==> src/rtl/mips_ctrl_pkg.sv <==
// rtl/mips_ctrl_pkg.sv - opcodes, state codes and control field encodings for the multi-cycle MIPS control unit
package mips_ctrl_pkg;

   localparam logic [5:0] OP_RTYPE = 6'b000000;
   localparam logic [5:0] OP_LW    = 6'b100011;
   localparam logic [5:0] OP_SW    = 6'b101011;
   localparam logic [5:0] OP_BEQ   = 6'b000100;
   localparam logic [5:0] OP_J     = 6'b000010;

   typedef enum logic [3:0] {
      S_IDLE   = 4'd0,
      S_FETCH  = 4'd1,
      S_DECODE = 4'd2,
      S_MEMADR = 4'd3,
      S_MEMRD  = 4'd4,
      S_MEMWB  = 4'd5,
      S_MEMWR  = 4'd6,
      S_EXEC   = 4'd7,
      S_RWB    = 4'd8,
      S_BEQ    = 4'd9,
      S_JUMP   = 4'd10
   } state_e;

   localparam logic [1:0] ALUOP_ADD   = 2'b00;
   localparam logic [1:0] ALUOP_SUB   = 2'b01;
   localparam logic [1:0] ALUOP_FUNCT = 2'b10;

   localparam logic [1:0] PCSRC_ALU    = 2'b00;
   localparam logic [1:0] PCSRC_ALUOUT = 2'b01;
   localparam logic [1:0] PCSRC_JUMP   = 2'b10;

   localparam logic [1:0] SRCB_B      = 2'b00;
   localparam logic [1:0] SRCB_FOUR   = 2'b01;
   localparam logic [1:0] SRCB_IMM    = 2'b10;
   localparam logic [1:0] SRCB_IMM_SH = 2'b11;

   function automatic logic op_is_legal(input logic [5:0] op);
      return (op == OP_RTYPE) || (op == OP_LW) || (op == OP_SW) ||
             (op == OP_BEQ) || (op == OP_J);
   endfunction

endpackage

==> src/rtl/multicycle_ctrl_outputs.sv <==
// rtl/multicycle_ctrl_outputs.sv - combinational decode of the current state into datapath controls
module multicycle_ctrl_outputs
   import mips_ctrl_pkg::*;
(
   input  state_e     state,
   input  logic       mem_ready,
   input  logic [5:0] op,
   output logic       PCWrite,
   output logic       PCWriteCond,
   output logic       IorD,
   output logic       MemRead,
   output logic       MemWrite,
   output logic       IRWrite,
   output logic       MemtoReg,
   output logic       ALUSrcA,
   output logic       RegWrite,
   output logic       RegDst,
   output logic [1:0] PCSource,
   output logic [1:0] ALUOp,
   output logic [1:0] ALUSrcB,
   output logic       instr_done,
   output logic       illegal_op
);

   always_comb begin
      PCWrite     = 1'b0;
      PCWriteCond = 1'b0;
      IorD        = 1'b0;
      MemRead     = 1'b0;
      MemWrite    = 1'b0;
      IRWrite     = 1'b0;
      MemtoReg    = 1'b0;
      ALUSrcA     = 1'b0;
      RegWrite    = 1'b0;
      RegDst      = 1'b0;
      PCSource    = PCSRC_ALU;
      ALUOp       = ALUOP_ADD;
      ALUSrcB     = SRCB_B;
      instr_done  = 1'b0;
      illegal_op  = 1'b0;
      case (state)
         S_FETCH: begin
            // IR and PC only load once the instruction word is actually back
            MemRead = 1'b1;
            ALUSrcB = SRCB_FOUR;
            IRWrite = mem_ready;
            PCWrite = mem_ready;
         end
         S_DECODE: begin
            ALUSrcB    = SRCB_IMM_SH;
            illegal_op = !op_is_legal(op);
         end
         S_MEMADR: begin
            ALUSrcA = 1'b1;
            ALUSrcB = SRCB_IMM;
         end
         S_MEMRD: begin
            MemRead = 1'b1;
            IorD    = 1'b1;
         end
         S_MEMWB: begin
            RegWrite   = 1'b1;
            MemtoReg   = 1'b1;
            instr_done = 1'b1;
         end
         S_MEMWR: begin
            // store completes on the ready cycle, so a stalled store pulses done once
            MemWrite   = 1'b1;
            IorD       = 1'b1;
            instr_done = mem_ready;
         end
         S_EXEC: begin
            ALUSrcA = 1'b1;
            ALUOp   = ALUOP_FUNCT;
         end
         S_RWB: begin
            RegWrite   = 1'b1;
            RegDst     = 1'b1;
            instr_done = 1'b1;
         end
         S_BEQ: begin
            ALUSrcA     = 1'b1;
            ALUOp       = ALUOP_SUB;
            PCWriteCond = 1'b1;
            PCSource    = PCSRC_ALUOUT;
            instr_done  = 1'b1;
         end
         S_JUMP: begin
            PCWrite    = 1'b1;
            PCSource   = PCSRC_JUMP;
            instr_done = 1'b1;
         end
         default: ;
      endcase
   end

endmodule

==> src/rtl/multicycle_control.sv <==
// rtl/multicycle_control.sv - multi-cycle MIPS control FSM: state register and next-state logic
module multicycle_control
   import mips_ctrl_pkg::*;
(
   input  logic       clk,
   input  logic       reset,
   input  logic [5:0] Op,
   input  logic       mem_ready,
   output logic       PCWrite,
   output logic       PCWriteCond,
   output logic       IorD,
   output logic       MemRead,
   output logic       MemWrite,
   output logic       IRWrite,
   output logic       MemtoReg,
   output logic       ALUSrcA,
   output logic       RegWrite,
   output logic       RegDst,
   output logic [1:0] PCSource,
   output logic [1:0] ALUOp,
   output logic [1:0] ALUSrcB,
   output logic       instr_done,
   output logic       illegal_op,
   output logic [3:0] state
);

   state_e state_q;
   state_e state_d;

   always_comb begin
      state_d = S_FETCH;
      case (state_q)
         S_IDLE:   state_d = S_FETCH;
         S_FETCH:  state_d = mem_ready ? S_DECODE : S_FETCH;
         S_DECODE: begin
            case (Op)
               OP_LW, OP_SW: state_d = S_MEMADR;
               OP_RTYPE:     state_d = S_EXEC;
               OP_BEQ:       state_d = S_BEQ;
               OP_J:         state_d = S_JUMP;
               default:      state_d = S_FETCH;
            endcase
         end
         S_MEMADR: begin
            if (Op == OP_LW)
               state_d = S_MEMRD;
            else if (Op == OP_SW)
               state_d = S_MEMWR;
            else
               state_d = S_FETCH;
         end
         S_MEMRD:  state_d = mem_ready ? S_MEMWB : S_MEMRD;
         S_MEMWB:  state_d = S_FETCH;
         S_MEMWR:  state_d = mem_ready ? S_FETCH : S_MEMWR;
         S_EXEC:   state_d = S_RWB;
         S_RWB:    state_d = S_FETCH;
         S_BEQ:    state_d = S_FETCH;
         S_JUMP:   state_d = S_FETCH;
         default:  state_d = S_FETCH;
      endcase
   end

   // async reset so an in-flight write enable drops without waiting for an edge
   always_ff @(posedge clk or posedge reset) begin
      if (reset)
         state_q <= S_IDLE;
      else
         state_q <= state_d;
   end

   assign state = state_q;

   multicycle_ctrl_outputs u_outputs (
      .state       (state_q),
      .mem_ready   (mem_ready),
      .op          (Op),
      .PCWrite     (PCWrite),
      .PCWriteCond (PCWriteCond),
      .IorD        (IorD),
      .MemRead     (MemRead),
      .MemWrite    (MemWrite),
      .IRWrite     (IRWrite),
      .MemtoReg    (MemtoReg),
      .ALUSrcA     (ALUSrcA),
      .RegWrite    (RegWrite),
      .RegDst      (RegDst),
      .PCSource    (PCSource),
      .ALUOp       (ALUOp),
      .ALUSrcB     (ALUSrcB),
      .instr_done  (instr_done),
      .illegal_op  (illegal_op)
   );

endmodule

==> config.mk <==
export PLATFORM = ihp-sg13g2
export DESIGN_NAME = multicycle_control
export DESIGN_NICKNAME = d
export VERILOG_FILES = /design/src/rtl/mips_ctrl_pkg.sv /design/src/rtl/multicycle_ctrl_outputs.sv /design/src/rtl/multicycle_control.sv
export SDC_FILE = /design/constraint.sdc
export NUM_CORES = 1
export LEC_CHECK = 0
export BUFFER_PORTS_ARGS = -buffer_cell sg13g2_buf_2
export CAP_MARGIN = 20
export CORE_AREA = 24 24 87 90
export CTS_BUF_LIST = sg13g2_buf_4 sg13g2_buf_8
export DETAILED_ROUTE_END_ITERATION = 10
export DIE_AREA = 0 0 111 114
export PLACE_DENSITY_LB_ADDON = 0.12
export SYNTH_ARGS = -nofsm -noshare
export SYNTH_HDL_FRONTEND = slang
export SYNTH_SLANG_ARGS = --single-unit
==> constraint.sdc <==
create_clock -name clk -period 1.2 [get_ports clk]
set_clock_uncertainty 0.15 [all_clocks]
set_input_delay 0.18 -clock clk [delete_from_list [all_inputs] [get_ports clk]]
set_output_delay 0.18 -clock clk [all_outputs]
set_load 0.1 [all_outputs]
==> ihp-sg13g2_excerpts/config.mk <==
# From ihp-sg13g2/config.mk (excerpt)
# A value set with ?= is a default, which the design's own settings replace.
export DONT_USE_CELLS += \
sg13g2_lgcp_1 \
sg13g2_sighold \
sg13g2_slgcp_1 \
sg13g2_dfrbp_2
export MIN_ROUTING_LAYER    ?= Metal2
export MAX_ROUTING_LAYER    ?= Metal5
==> ihp-sg13g2_excerpts/tech.lef <==
# From ihp-sg13g2/lef/sg13g2_tech.lef (excerpt)
LAYER Metal1
  TYPE ROUTING ;
  DIRECTION HORIZONTAL ;
  PITCH 0.42 ;
  WIDTH 0.16 ;
END Metal1
LAYER Metal2
  TYPE ROUTING ;
  DIRECTION VERTICAL ;
  PITCH 0.48 ;
  WIDTH 0.20 ;
END Metal2
LAYER Metal3
  TYPE ROUTING ;
  DIRECTION HORIZONTAL ;
  PITCH 0.42 ;
  WIDTH 0.20 ;
END Metal3
LAYER Metal4
  TYPE ROUTING ;
  DIRECTION VERTICAL ;
  PITCH 0.48 ;
  WIDTH 0.20 ;
END Metal4
LAYER Metal5
  TYPE ROUTING ;
  DIRECTION HORIZONTAL ;
  PITCH 0.42 ;
  WIDTH 0.20 ;
END Metal5
# From ihp-sg13g2/lef/sg13g2_stdcell.lef (excerpt)
SITE CoreSite
  CLASS CORE ;
  SIZE 0.48 BY 3.78 ;
END CoreSite
==> ihp-sg13g2_excerpts/setRC.tcl <==
# From ihp-sg13g2/setRC.tcl (excerpt)
# kohm/um and pF/um, for estimates until the routed wires are extracted.
set_layer_rc -layer Metal2 -resistance 2.53519E-03 -capacitance 1.69121E-04
set_layer_rc -layer Metal3 -resistance 1.54329E-03 -capacitance 1.82832E-04
set_layer_rc -layer Metal4 -resistance 6.31424E-04 -capacitance 1.66454E-04
set_layer_rc -layer Metal5 -resistance 6.84051E-04 -capacitance 8.57431E-05
set_wire_rc -signal -resistance 2.07259E-03 -capacitance 1.73072E-04
set_wire_rc -clock -resistance 2.48603E-03 -capacitance 1.44812E-04
==> ihp-sg13g2_excerpts/cells.lib <==
/* An excerpt, not the whole library; the values are those that the flow read. It holds, for a
   selection of cell families, the type with the most total area after synthesis of run 1. Some
   cells of the worst setup path after layout of run 1 are included. Delay tables are given for some
   arcs of that path, cut to the rows and columns near its slews and loads. Further tables are
   examples, with their first few index points only. Everything else is left out. */
/* ihp-sg13g2/lib/sg13g2_stdcell_typ_1p20V_25C.lib */
library (sg13g2_stdcell_typ_1p20V_25C) {
  delay_model : table_lookup;
  capacitive_load_unit (1,pf);
  leakage_power_unit : "1pW";
  time_unit : "1ns";
  voltage_unit : "1V";
  nom_temperature : 25;
  nom_voltage : 1.2;
  operating_conditions (sg13g2_stdcell_typ_1p20V_25C) {
    process : 1;
    temperature : 25;
    voltage : 1.2;
  }
  power_lut_template (POWER_7x7ds1) {
    variable_1 : input_transition_time;
    variable_2 : total_output_net_capacitance;
  }
  lu_table_template (TIMING_DELAY_7x7ds1) {
    variable_1 : input_net_transition;
    variable_2 : total_output_net_capacitance;
  }
  power_lut_template (passive_POWER_7x1ds1) {
    variable_1 : input_transition_time;
  }
  cell (sg13g2_a21oi_1) {
    area : 9.072;
    cell_leakage_power : 114.477;
    pin (Y) {
      direction : "output";
      function : "!((A1*A2)+B1)";
    }
    pin (A1) {
      direction : "input";
      capacitance : 0.00301392;
      rise_capacitance : 0.00298592;
      fall_capacitance : 0.00304192;
    }
    pin (A2) {
      direction : "input";
      capacitance : 0.00304949;
      rise_capacitance : 0.00309582;
      fall_capacitance : 0.00300316;
    }
    pin (B1) {
      direction : "input";
      capacitance : 0.00287829;
      rise_capacitance : 0.0029488;
      fall_capacitance : 0.00280779;
    }
  }
  cell (sg13g2_a21oi_2) {
    area : 14.5152;
    pin (Y) {
      direction : "output";
      function : "!((A1*A2)+B1)";
      timing () {
        related_pin : "A2";
        timing_sense : negative_unate;
        timing_type : combinational;
        cell_fall (TIMING_DELAY_7x7ds1) {
          index_1 ("0.0186, 0.0966, 0.174");
          index_2 ("0.001, 0.0468, 0.078");
          values ( \
            "0.0407251, 0.137925, 0.202065", \
            "0.0687005, 0.175312, 0.239961", \
            "0.0866366, 0.20758, 0.274904" \
          );
        }
      }
    }
    pin (A1) {
      direction : "input";
      capacitance : 0.00581304;
      rise_capacitance : 0.00575811;
      fall_capacitance : 0.00586796;
    }
    pin (A2) {
      direction : "input";
      capacitance : 0.00608028;
      rise_capacitance : 0.00617136;
      fall_capacitance : 0.0059892;
    }
    pin (B1) {
      direction : "input";
      capacitance : 0.00564011;
      rise_capacitance : 0.00578165;
      fall_capacitance : 0.00549856;
    }
  }
  cell (sg13g2_buf_16) {
    area : 45.36;
    pin (X) {
      direction : "output";
      function : "A";
      timing () {
        related_pin : "A";
        timing_sense : positive_unate;
        timing_type : combinational;
        cell_rise (TIMING_DELAY_7x7ds1) {
          index_1 ("0.174, 0.3294, 0.6408");
          index_2 ("0.001, 0.3744");
          values ( \
            "0.118026, 0.195208", \
            "0.153532, 0.234971", \
            "0.20233, 0.294003" \
          );
        }
      }
    }
    pin (A) {
      direction : "input";
      capacitance : 0.0170499;
      rise_capacitance : 0.0173358;
      fall_capacitance : 0.016764;
    }
  }
  cell (sg13g2_buf_8) {
    area : 23.5872;
    cell_leakage_power : 692.69;
    pin (X) {
      direction : "output";
      function : "A";
    }
    pin (A) {
      direction : "input";
      capacitance : 0.00856578;
      rise_capacitance : 0.00870885;
      fall_capacitance : 0.00842272;
    }
  }
  cell (sg13g2_dfrbpq_1) {
    area : 48.9888;
    cell_leakage_power : 510.516;
    pin (Q) {
      direction : "output";
      function : "IQ";
    }
    pin (CLK) {
      direction : "input";
      capacitance : 0.00276968;
      rise_capacitance : 0.00296935;
      fall_capacitance : 0.00253673;
      internal_power () {
        rise_power (passive_POWER_7x1ds1) {
          index_1 ("0.0186, 0.0966");
          values ( \
            "0.0110468, 0.0106605" \
          );
        }
      }
    }
    pin (D) {
      direction : "input";
      capacitance : 0.00141962;
      rise_capacitance : 0.00140953;
      fall_capacitance : 0.00142972;
    }
    pin (RESET_B) {
      direction : "input";
      capacitance : 0.00508666;
      rise_capacitance : 0.00509659;
      fall_capacitance : 0.00507838;
    }
    ff (IQ,IQN) {
      clear : "RESET_B'";
      clocked_on : "CLK";
      next_state : "D";
    }
  }
  cell (sg13g2_dfrbpq_2) {
    area : 50.8032;
    pin (Q) {
      direction : "output";
      function : "IQ";
      timing () {
        related_pin : "CLK";
        timing_sense : non_unate;
        timing_type : rising_edge;
        cell_rise (TIMING_DELAY_7x7ds1) {
          index_1 ("0.0186, 0.0966");
          index_2 ("0.001, 0.0468");
          values ( \
            "0.167479, 0.239245", \
            "0.205028, 0.276785" \
          );
        }
      }
    }
    pin (CLK) {
      direction : "input";
      capacitance : 0.00277906;
      rise_capacitance : 0.00297907;
      fall_capacitance : 0.00254571;
    }
    pin (D) {
      direction : "input";
      capacitance : 0.00142328;
      rise_capacitance : 0.00141333;
      fall_capacitance : 0.00143324;
    }
    pin (RESET_B) {
      direction : "input";
      capacitance : 0.00513072;
      rise_capacitance : 0.00514108;
      fall_capacitance : 0.00512209;
    }
    ff (IQ,IQN) {
      clear : "RESET_B'";
      clocked_on : "CLK";
      next_state : "D";
    }
  }
  cell (sg13g2_nor2_1) {
    area : 7.2576;
    cell_leakage_power : 82.9235;
    pin (Y) {
      direction : "output";
      function : "!(A+B)";
      internal_power () {
        related_pin : "B";
        rise_power (POWER_7x7ds1) {
          index_1 ("0.0186, 0.0966, 0.174");
          index_2 ("0.001, 0.0234");
          values ( \
            "0.00214703, 0.00254861", \
            "0.00206685, 0.00230515", \
            "0.00221496, 0.00228389" \
          );
        }
      }
    }
    pin (A) {
      direction : "input";
      capacitance : 0.00304068;
      rise_capacitance : 0.00301218;
      fall_capacitance : 0.00306918;
    }
    pin (B) {
      direction : "input";
      capacitance : 0.00291906;
      rise_capacitance : 0.00299277;
      fall_capacitance : 0.00284534;
    }
  }
  cell (sg13g2_nor2b_2) {
    area : 12.7008;
    pin (Y) {
      direction : "output";
      function : "!(A+!B_N)";
      timing () {
        related_pin : "B_N";
        timing_sense : positive_unate;
        timing_type : combinational;
        cell_rise (TIMING_DELAY_7x7ds1) {
          index_1 ("0.0186, 0.0966, 0.174");
          index_2 ("0.001, 0.0468, 0.078");
          values ( \
            "0.0785573, 0.213982, 0.30378", \
            "0.116584, 0.252127, 0.34221", \
            "0.14183, 0.278166, 0.368214" \
          );
        }
      }
    }
    pin (A) {
      direction : "input";
      capacitance : 0.00567165;
      rise_capacitance : 0.00582798;
      fall_capacitance : 0.00551533;
    }
    pin (B_N) {
      direction : "input";
      capacitance : 0.00268047;
      rise_capacitance : 0.00272502;
      fall_capacitance : 0.00263592;
    }
  }
  cell (sg13g2_o21ai_1) {
    area : 9.072;
    pin (Y) {
      direction : "output";
      function : "!((A1+A2)*B1)";
      timing () {
        related_pin : "A1";
        timing_sense : negative_unate;
        timing_type : combinational;
        cell_rise (TIMING_DELAY_7x7ds1) {
          index_1 ("0.0186, 0.0966");
          index_2 ("0.001, 0.0234, 0.039");
          values ( \
            "0.0668415, 0.223627, 0.330984", \
            "0.0953483, 0.256032, 0.363672" \
          );
        }
      }
    }
    pin (A1) {
      direction : "input";
      capacitance : 0.00337155;
      rise_capacitance : 0.00346418;
      fall_capacitance : 0.00327892;
    }
    pin (A2) {
      direction : "input";
      capacitance : 0.0033406;
      rise_capacitance : 0.00352754;
      fall_capacitance : 0.00315366;
    }
    pin (B1) {
      direction : "input";
      capacitance : 0.00320963;
      rise_capacitance : 0.00329962;
      fall_capacitance : 0.00311964;
    }
  }
}
* Use of the excerpt's cells after synthesis of run 1
** Cells by type
- dfrbpq_1 :: count 4, area 196.0 um^2
- nor2_1 :: count 14, area 101.6 um^2
- a21oi_1 :: count 6, area 54.4 um^2
- buf_8 :: count 2, area 47.2 um^2
- buf_16 :: count 1, area 45.4 um^2
- o21ai_1 :: count 3, area 27.2 um^2
- nor2b_2 :: count 1, area 12.7 um^2
- other types (22) :: count 49, area 506.1 um^2
- total :: count 80, area 990.6 um^2

* Cell delays on the worst setup path of the routed design of run 1
With extracted wires. A load is pins plus wire; the timer also models wire resistance, so a delay can differ from the table's value at that load.
** Start of the path
- Path kind :: flip-flop to output port
- Launch clock arrival :: 0.1521 ns
** Arc by arc
- dfrbpq_2 :: arc CLK -> Q, transitions rise -> rise, input wire delay 0.0000 ns, slew at the input 0.0264 ns, load capacitance 0.0142 pF, cell delay 0.1918 ns
- nor2b_2 :: arc B_N -> Y, transitions rise -> rise, input wire delay 0.0001 ns, slew at the input 0.0421 ns, load capacitance 0.0258 pF, cell delay 0.1631 ns
- a21oi_2 :: arc A2 -> Y, transitions rise -> fall, input wire delay 0.0004 ns, slew at the input 0.1233 ns, load capacitance 0.0048 pF, cell delay 0.0843 ns
- o21ai_1 :: arc A1 -> Y, transitions fall -> rise, input wire delay 0.0000 ns, slew at the input 0.0452 ns, load capacitance 0.0180 pF, cell delay 0.1964 ns
- buf_16 :: arc A -> X, transitions rise -> rise, input wire delay 0.0001 ns, slew at the input 0.2060 ns, load capacitance 0.1054 pF, cell delay 0.1462 ns
** At the end point
- Arrival time :: 0.9367 ns
- Required time :: 0.8700 ns
- Slack :: -0.0667 ns

==> flow_metrics.env, run 1 <==
export IMPL_status="finished with violations"
export IMPL_violations="setup timing"
export IMPL_min_to="state[3]"
export IMPL_synth_area_mux_share_pct=1.83
export IMPL_largest_register_ffs=4
export IMPL_clk_latency_ps=150
export IMPL_worst_r2r_endpoint="state[3]"
export IMPL_vias=703
export IMPL_pin_count=31
export IMPL_path_max_fanout=4
export IMPL_power_mw=1.76
export IMPL_grt_pass1_wl_um=4920
export IMPL_die_h_um=114
export IMPL_seq_area_frac_synth_pct=19.8
export IMPL_post_route_util_pct=58.6
export IMPL_synth_cell_area_sq_um=991
export IMPL_cp_slowest_stage_delay_ps=200
export IMPL_synth_most_common_cell="nor2_1"
export IMPL_startpoint_type="register"
export IMPL_synth_xor_area_share_pct=4.40
export IMPL_rsz0062_at_grt="true"
export IMPL_finalSetupViolations=7
export IMPL_yosys_area_top_type="dfrbpq_1"
export IMPL_crit_slowest_cell="o21ai_1"
export IMPL_drt_initial_drc_count=22
export IMPL_metal2_length_um=1910
export IMPL_fp_dieArea_sq_mm=0.0127
export IMPL_cts_sinks=4
export IMPL_yosys_top_cells_count="nor2_1 (14), a21oi_1 (6), inv_1 (5), nand2_1 (5)"
export IMPL_grt_use_total_pct=3.53
export IMPL_synth_ff_type="dfrbpq_1"
export IMPL_cts_made_buffers=3
export IMPL_hp_class="in2reg"
export IMPL_grt_max_degree=8
export IMPL_critPathBufInv=1
export IMPL_reg2reg_from="state[1]"
export IMPL_fillers=210
export IMPL_synth_cell_types=29
export IMPL_grt_pass1_vias=751
export IMPL_path_clk_slew_ps=30
export IMPL_period_minus_slack_ps=1270
export IMPL_portBuffers=30
export IMPL_cts_root_buf="buf_4"
export IMPL_cp_top_family="compound AO/OA/AOI/OAI gates"
export IMPL_wl_metal3_um=1250
export IMPL_chipWidth_um=111
export IMPL_seqCellArea_sq_um=203
export IMPL_min_from="Op[4]"
export IMPL_nets=151
export IMPL_core_area_sq_mm=0.00380
export IMPL_vias_per_cell=5.02
export IMPL_insertedDiodeCount=0
export IMPL_r2r_slack_ps=50
export IMPL_syn_nets=89
export IMPL_start_util_pct=26.0
export IMPL_drive_gt1_share_pct=52.9
export IMPL_avgSynthCellArea_sq_um=12.4
export IMPL_wl_um=3170
export IMPL_crit_chain="nor2b_2 -> a21oi_2 -> o21ai_1 -> buf_16"
export IMPL_cts_tree="done"
export IMPL_whs_path_depth=3
export IMPL_drc=0
export IMPL_slew_headroom_pct=91.4
export IMPL_grt_ovfl_total=0
export IMPL_synth_comb_area_leader="simple AND/OR/NAND/NOR gates"
export IMPL_dp_hpwl_um=2520
export IMPL_worstSetupPathType="reg2out"
export IMPL_dp_slack_ps=30.6
export IMPL_multi_input_area_sq_um=731
export IMPL_fin_crit_sh_pct=106
export IMPL_tightest_slew_ps=216
export IMPL_ys_warn_count=1
export IMPL_htree_levels=1
export IMPL_vdd_drop_max_v=0.00632
export IMPL_stdcell_area_sq_mm=0.00223
export IMPL_leakagePower_nw=129
export IMPL_synthCells=80
export IMPL_synth_seq_cells=4
export IMPL_metal4_length_um=10
export IMPL_cp_required_ps=870
export IMPL_fmax_mhz=789
export IMPL_num_rows=16
export IMPL_synth_area_leaders="dfrbpq_1 (20%), nor2_1 (10%), a21oi_1 (5.5%)"
export IMPL_synth_compound_area_share_pct=13.2
export IMPL_max_cap_violations=0
export IMPL_setup_ws_ps=-66.7
export IMPL_cts_hold_fix_buffers=0
export IMPL_ant_nets=0
export IMPL_synthSimpleGateAreaFrac_pct=45.8
export IMPL_arrival_ps=940
export IMPL_synth_top_cell_area_share_pct=19.8
export IMPL_power_density_mw_per_mm2=790
export IMPL_hold_viol=0
export IMPL_wl_per_cell_um=22.6
export IMPL_nWellTaps=0
export IMPL_drv_fanout=0
export IMPL_place_area_sq_mm=0.00196
export IMPL_cts_max_path_buffers=2
export IMPL_place_gp_congestion=0.504
export IMPL_antenna_found_initial=0
export IMPL_syn2layout_area_growth_pct=125
export IMPL_slew_violations=0
export IMPL_first_pass_iters=4
export IMPL_reg2reg_depth=7
export IMPL_end_kind="output pin"
## where the power goes
part	total, mW	internal, mW	switching, mW
logic	1.39	0.624	0.762
clock network	0.124	0.0906	0.0337
registers	0.250	0.228	0.0222
## per-stage QoR
step | hold WS [ps] | setup TNS [ps] | cells
final | 123 | -229 | 140
after global routing | 123 | -821 | 140
after CTS | 120 | -326 | 136
after detailed placement | 279 | 0 | 119
after global placement | 279 | 0 | 119
after floorplan | 175 | -3990 | 80
## logic make-up (layout without fill, tap and decap cells)
kind of cell | after synthesis | after routing
buffers and inverters | 11 | 71
AO/OA/AOI/OAI | 13 | 13
XOR/XNOR | 3 | 3
multiplexers | 1 | 1
flip-flops | 4 | 4
AND/OR/NAND/NOR | 48 | 48
## layer usage
metal	global-route usage, %	part of all wire, %	up-vias
Metal1	-	-	389
Metal2	9.83	60	308
Metal3	4.94	39	6
Metal4	0	0.32	0
Metal5	0	0	-
## timing repair
item | CTS | global route
cloned | 0 | 0
setup buffers | 14 | 4
resized for setup | 9 | 11
endpoints found under the hold margin | 0 | 0
setup endpoints to repair | 17 | 18
pin swaps | 7 | 8
## tightest hold or removal path, delay by kind of cell
family	cells	cell delay, ps
and+or+nand+nor	2	140
buffers and inverters	1	70
## area by class of cell
cell class,count,share of cell area (%)
multi-input combinational,65,32.8
sequential,4,9.12
inverter,5,1.38
clock buffer,3,1.95
timing repair buffer,63,54.7
## worst max path at each step
stage	startpoint	to	slack, ps	cells after the start
2_1_floorplan	state[1]	illegal_op	-540	3
3_3_place_gp	Op[1]	illegal_op	50	6
3_5_place_dp	Op[1]	illegal_op	30	6
4_1_cts	state[1]	instr_done	-60	4
5_1_grt	state[1]	illegal_op	-110	5
6_report	state[1]	instr_done	-70	4
## layout by cell type, fill, tap and decap left out, types with 2 or more instances in the layout
| cell type | count |
|---|---|
| o21ai_1 | 3 |
| buf_2 | 15 |
| nand3b_1 | 2 |
| nand2b_2 | 4 |
| or2_1 | 2 |
| a22oi_1 | 2 |
| nor3_2 | 3 |
| or3_1 | 3 |
| and2_1 | 2 |
| nor2_1 | 4 |
| a21oi_2 | 3 |
| xnor2_1 | 2 |
| buf_8 | 4 |
| buf_1 | 24 |
| nor2b_1 | 2 |
| nand3_1 | 3 |
| nand2_1 | 5 |
| inv_1 | 3 |
| a21oi_1 | 3 |
| buf_4 | 6 |
| nand2_2 | 2 |
| dfrbpq_2 | 4 |
| inv_2 | 2 |
| buf_16 | 17 |
| nor2_2 | 12 |
(Power assumes the default switching activity.)
==> inputs of run 2 (changes only) <==
==> constraint.sdc (replaced) <==
create_clock -name clk -period 1.6 [get_ports clk]
set_clock_uncertainty 0.15 [all_clocks]
set_input_delay 0.24 -clock clk [delete_from_list [all_inputs] [get_ports clk]]
set_output_delay 0.24 -clock clk [all_outputs]
set_load 0.1 [all_outputs]
==> run 2 against run 1 <==
Hold slack improved by 49 ps. Critical endpoint is now illegal_op. Via count down 18%. Final area shrank 42%. Setup slack improved by 220 ps. The flow now finishes without violations. Global-route usage shrank 0.50 points. Critical path depth grew 1. Die area stayed put. Highest routed layer unchanged. Final cell count down 19%. Sequential power decreased by 22%. Register-to-register slack improved by 470 ps.
==> flow_metrics.env, run 2 (synthesized netlist as in run 1, its figures left out) <==
export IMPL_worstSetupPathType="reg2out"
export IMPL_grt_max_degree=9
export IMPL_seqCellArea_sq_um=203
export IMPL_slew_headroom_pct=91.1
export IMPL_cts_root_buf="buf_4"
export IMPL_place_inst=111
export IMPL_multi_input_area_sq_um=702
export IMPL_start_util_pct=26.0
export IMPL_fp_dieArea_sq_mm=0.0127
export IMPL_power_density_mw_per_mm2=714
export IMPL_grt_use_total_pct=3.02
export IMPL_critPathBufInv=2
export IMPL_cts_tree="done"
export IMPL_stdcell_area_sq_mm=0.00130
export IMPL_cp_required_ps=1210
export IMPL_nWellTaps=0
export IMPL_drt_initial_drc_count=24
export IMPL_largest_register_ffs=4
export IMPL_hold_viol=0
export IMPL_chipWidth_um=111
export IMPL_pin_count=31
export IMPL_syn2layout_area_growth_pct=31.1
export IMPL_grt_ovfl_total=0
export IMPL_max_cap_violations=0
export IMPL_slew_violations=0
export IMPL_vias_per_cell=5.07
export IMPL_drv_fanout=0
export IMPL_status="complete, no violations"
export IMPL_nets=125
export IMPL_drc=0
export IMPL_place_area_sq_mm=0.00126
export IMPL_num_rows=16
export IMPL_arrival_ps=1050
export IMPL_fillers=279
export IMPL_most_common_layout_cells="buf_2 (30), nor2_2 (12), buf_1 (7)"
export IMPL_r2r_slack_ps=520
export IMPL_portBuffers=30
export IMPL_htree_levels=1
export IMPL_cts_max_path_buffers=2
export IMPL_place_gp_congestion=0.500
export IMPL_rsz0062_at_grt="false"
export IMPL_insertedDiodeCount=0
export IMPL_ant_nets=0
export IMPL_crit_chain="buf_1 -> nor2_2 -> nand2_2 -> a221oi_1 -> buf_2"
export IMPL_startpoint_type="register"
export IMPL_grt_pass1_wl_um=4180
export IMPL_leakagePower_nw=159
export IMPL_vias=578
export IMPL_fin_crit_sh_pct=90.2
export IMPL_vdd_drop_max_v=0.00327
export IMPL_drive_gt1_share_pct=50.9
export IMPL_dp_hpwl_um=2380
export IMPL_first_pass_iters=2
export IMPL_crit_slowest_cell="buf_2"
export IMPL_tightest_slew_ps=223
export IMPL_stdcell_count=114
export IMPL_cts_made_buffers=3
export IMPL_layout_commonest_cell="buf_2"
export IMPL_end_kind="output pin"
export IMPL_post_cts_repair_setup_buffers=0
export IMPL_cts_sinks=4
export IMPL_hp_class="in2reg"
export IMPL_cts_hold_fix_buffers=0
export IMPL_clk_latency_ps=150
export IMPL_period_minus_slack_ps=1440
export IMPL_wl_per_cell_um=23.7
export IMPL_path_clk_slew_ps=30
export IMPL_cp_top_family="buffers and inverters"
export IMPL_grt_pass1_vias=629
export IMPL_core_area_sq_mm=0.00380
export IMPL_fmax_mhz=693
export IMPL_die_h_um=114
export IMPL_wl_um=2700
export IMPL_finalSetupViolations=0
export IMPL_cp_slowest_stage_delay_ps=250
export IMPL_antenna_found_initial=0
export IMPL_power_mw=0.928
export IMPL_cts_resized=0
export IMPL_path_max_fanout=7
[run 2: changes by cell type in the layout (fill, tap and decap cells not counted), sizes merged]
cell,before,now
buf,66,40
[run 2: power breakdown]
group | internal (mW) | total [mW] | switching (mW)
clock | 0.0679 | 0.0928 | 0.0248
combinational | 0.158 | 0.640 | 0.482
sequential | 0.171 | 0.195 | 0.0241
total | 0.396 | 0.928 | 0.531
[run 2: area by class of cell]
cell class                      count  area share (%)
Multi-Input combinational cell     65            54.1
Sequential cell                     4            15.6
Clock buffer                        3            3.35
Inverter                            5            2.09
Timing Repair Buffer               37            24.9
[run 2: worst reg2reg max path: stages, from the launching register on]
cell	delay, ps
dfrbpq_2	220
buf_1	130
nand2b_1	200
nor3_1	140
o21ai_1	70
nand2_1	40
[run 2: final timing paths]
path	endpoint	from	cells after the start
setup / recovery	illegal_op	state[3]	5
hold / removal	state[3]	Op[4]	3
setup reg to reg	state[2]	state[0]	5
hold reg to reg	state[0]	state[3]	2
max in group asynchronous	state[1]	reset	2
min in group asynchronous	state[3]	reset	2
[run 2: routing by layer]
layer / part of all wire [%] / vias to the layer above / wire, um / track usage, %
Metal1: - / 335 / - / -
Metal2: 59 / 241 / 1600 / 8.45
Metal3: 41 / 2 / 1100 / 4.23
Metal4: 0.037 / 0 / 1 / 0
Metal5: 0 / - / 0 / 0
[run 2: per-stage QoR]
stage / hold WS, ps / TNS (ps) / util, % / setup slack, ps
final: 172 / 0 / 34.2 / 157
after global routing: 180 / 0 / 34.2 / 77.3
after CTS: 174 / 0 / 34.2 / 142
after detailed placement: 256 / 0 / 33.0 / 280
after global placement: 260 / 0 / 33.0 / 315
after floorplan: 235 / -540 / - / -203
==> inputs of run 3 (changes only) <==
--- a/config.mk
+++ b/config.mk
@@ -12,6 +12,7 @@
 export DETAILED_ROUTE_END_ITERATION = 10
 export DIE_AREA = 0 0 111 114
 export PLACE_DENSITY_LB_ADDON = 0.12
+export RECOVER_POWER = 50
 export SYNTH_ARGS = -nofsm -noshare
 export SYNTH_HDL_FRONTEND = slang
 export SYNTH_SLANG_ARGS = --single-unit
==> run 3 against run 2 <==
Final area decreased by 1.4%. Critical path type unchanged. Die area stayed put. Critical endpoint unchanged. Total power is 1.3% lower. Critical path depth unchanged.
==> flow_metrics.env, run 3 (synthesized netlist as in run 1, its figures left out) <==
export IMPL_num_rows=16
export IMPL_clk_latency_ps=150
export IMPL_layout_commonest_cell="buf_2"
export IMPL_startpoint_type="register"
export IMPL_path_clk_slew_ps=30
export IMPL_slew_headroom_pct=82.6
export IMPL_cts_sinks=4
export IMPL_crit_slowest_cell="buf_2"
export IMPL_antenna_found_initial=0
export IMPL_start_util_pct=26.0
export IMPL_reg2reg_from="state[0]"
export IMPL_cp_required_ps=1210
export IMPL_grt_pass1_wl_um=4180
export IMPL_hold_viol=0
export IMPL_htree_levels=1
export IMPL_place_inst=111
export IMPL_period_minus_slack_ps=1440
export IMPL_setup_ws_ps=159
export IMPL_leakagePower_nw=160
export IMPL_tightest_slew_ps=437
export IMPL_power_density_mw_per_mm2=715
export IMPL_place_gp_congestion=0.500
export IMPL_dp_hpwl_um=2380
export IMPL_most_common_layout_cells="buf_2 (23), buf_1 (14), nor2_2 (12)"
export IMPL_cts_hold_fix_buffers=0
export IMPL_r2r_slack_ps=460
export IMPL_vias_per_cell=5.11
export IMPL_insertedDiodeCount=0
export IMPL_finalSetupViolations=0
export IMPL_drive_gt1_share_pct=43.0
export IMPL_nWellTaps=0
export IMPL_slew_violations=0
export IMPL_drv_fanout=0
export IMPL_cts_made_buffers=3
export IMPL_stdcell_count=114
export IMPL_reg2reg_depth=5
export IMPL_fmax_mhz=694
export IMPL_chipWidth_um=111
export IMPL_worstSetupEndpoint="illegal_op"
export IMPL_worst_r2r_endpoint="state[0]"
export IMPL_fillers=278
export IMPL_grt_use_total_pct=3.02
export IMPL_end_kind="output pin"
export IMPL_grt_pass1_vias=629
export IMPL_dp_slack_ps=280
export IMPL_fp_dieArea_sq_mm=0.0127
export IMPL_worstSetupPathType="reg2out"
export IMPL_cts_tree="done"
export IMPL_nets=125
export IMPL_core_area_sq_mm=0.00380
export IMPL_drt_initial_drc_count=29
export IMPL_cts_resized=0
export IMPL_portBuffers=30
export IMPL_syn2layout_area_growth_pct=29.3
export IMPL_status="complete, no violations"
export IMPL_first_pass_iters=2
export IMPL_max_cap_violations=0
export IMPL_crit_chain="buf_1 -> nor2_2 -> nand2_2 -> a221oi_1 -> buf_2"
export IMPL_hp_class="in2reg"
export IMPL_seqCellArea_sq_um=201
export IMPL_grt_ovfl_total=0
export IMPL_rsz0062_at_grt="false"
export IMPL_wl_per_cell_um=23.6
export IMPL_path_max_fanout=7
export IMPL_cts_max_path_buffers=2
export IMPL_fin_crit_sh_pct=90.1
export IMPL_drc=0
export IMPL_multi_input_area_sq_um=699
export IMPL_ant_nets=0
export IMPL_cts_root_buf="buf_4"
export IMPL_vdd_drop_max_v=0.00446
export IMPL_largest_register_ffs=4
export IMPL_cp_slowest_stage_delay_ps=250
export IMPL_arrival_ps=1050
export IMPL_wl_um=2690
export IMPL_startpoint="state[3]"
export IMPL_post_cts_repair_setup_buffers=0
export IMPL_tns_ps=0
export IMPL_vias=582
export IMPL_die_h_um=114
export IMPL_pin_count=31
export IMPL_grt_max_degree=9
## run 3: cell types whose count changed in the layout (fill, tap and decap cells not counted)
cell / change
nand2_2: -1
nand2_1: +1
buf_2: -7
buf_1: +7
dfrbpq_1: +1
dfrbpq_2: -1
## run 3: worst min-delay path by stage
stage | slack, ps | cells after the start | start | end
floorplan | 230 | 3 | mem_ready | state[2]
global placement | 260 | 2 | state[3] | state[0]
detailed placement | 260 | 2 | state[3] | state[0]
CTS | 170 | 3 | Op[4] | state[3]
global route | 180 | 3 | Op[4] | state[3]
finish | 170 | 3 | Op[4] | state[3]
## run 3: report_power, final
part / switching (mW) / internal (mW)
combinational: 0.479 / 0.151
clock: 0.0247 / 0.0679
sequential: 0.0239 / 0.168
## run 3: per-layer routing
| metal | up-vias | track usage [%] | routed length (um) |
|---|---|---|---|
| Metal5 | - | 0 | 0 |
| Metal4 | 0 | 0 | 1 |
| Metal3 | 2 | 4.23 | 1100 |
| Metal2 | 245 | 8.45 | 1590 |
| Metal1 | 335 | - | - |
## run 3: area by class of cell
| type | count | share of cell area [%] |
|---|---|---|
| inverters | 5 | 2.12 |
| flip-flops and latches | 4 | 15.7 |
| clock buffers | 3 | 3.40 |
| repair buffers | 37 | 24.2 |
| multi-input cells | 65 | 54.5 |
## run 3: through the flow
step | utilization, % | instance area (sq um) | power, mW | hold WS [ps]
2_1_floorplan | - | 1080 | 0.785 | 235
3_5_place_dp | 33.0 | 1260 | 0.847 | 256
4_1_cts | 34.2 | 1300 | 0.943 | 174
3_3_place_gp | 33.0 | 1260 | 0.848 | 260
5_1_grt | 33.7 | 1280 | 0.969 | 180
6_report | 33.7 | 1280 | 0.916 | 172
## run 3: critical path, delay by kind of cell (launching register included)
family	cells	cell delay [ps]
flip-flops	1	200
buffers and inverters	2	360
AO/OA/AOI/OAI	1	110
AND/OR/NAND/NOR	2	220
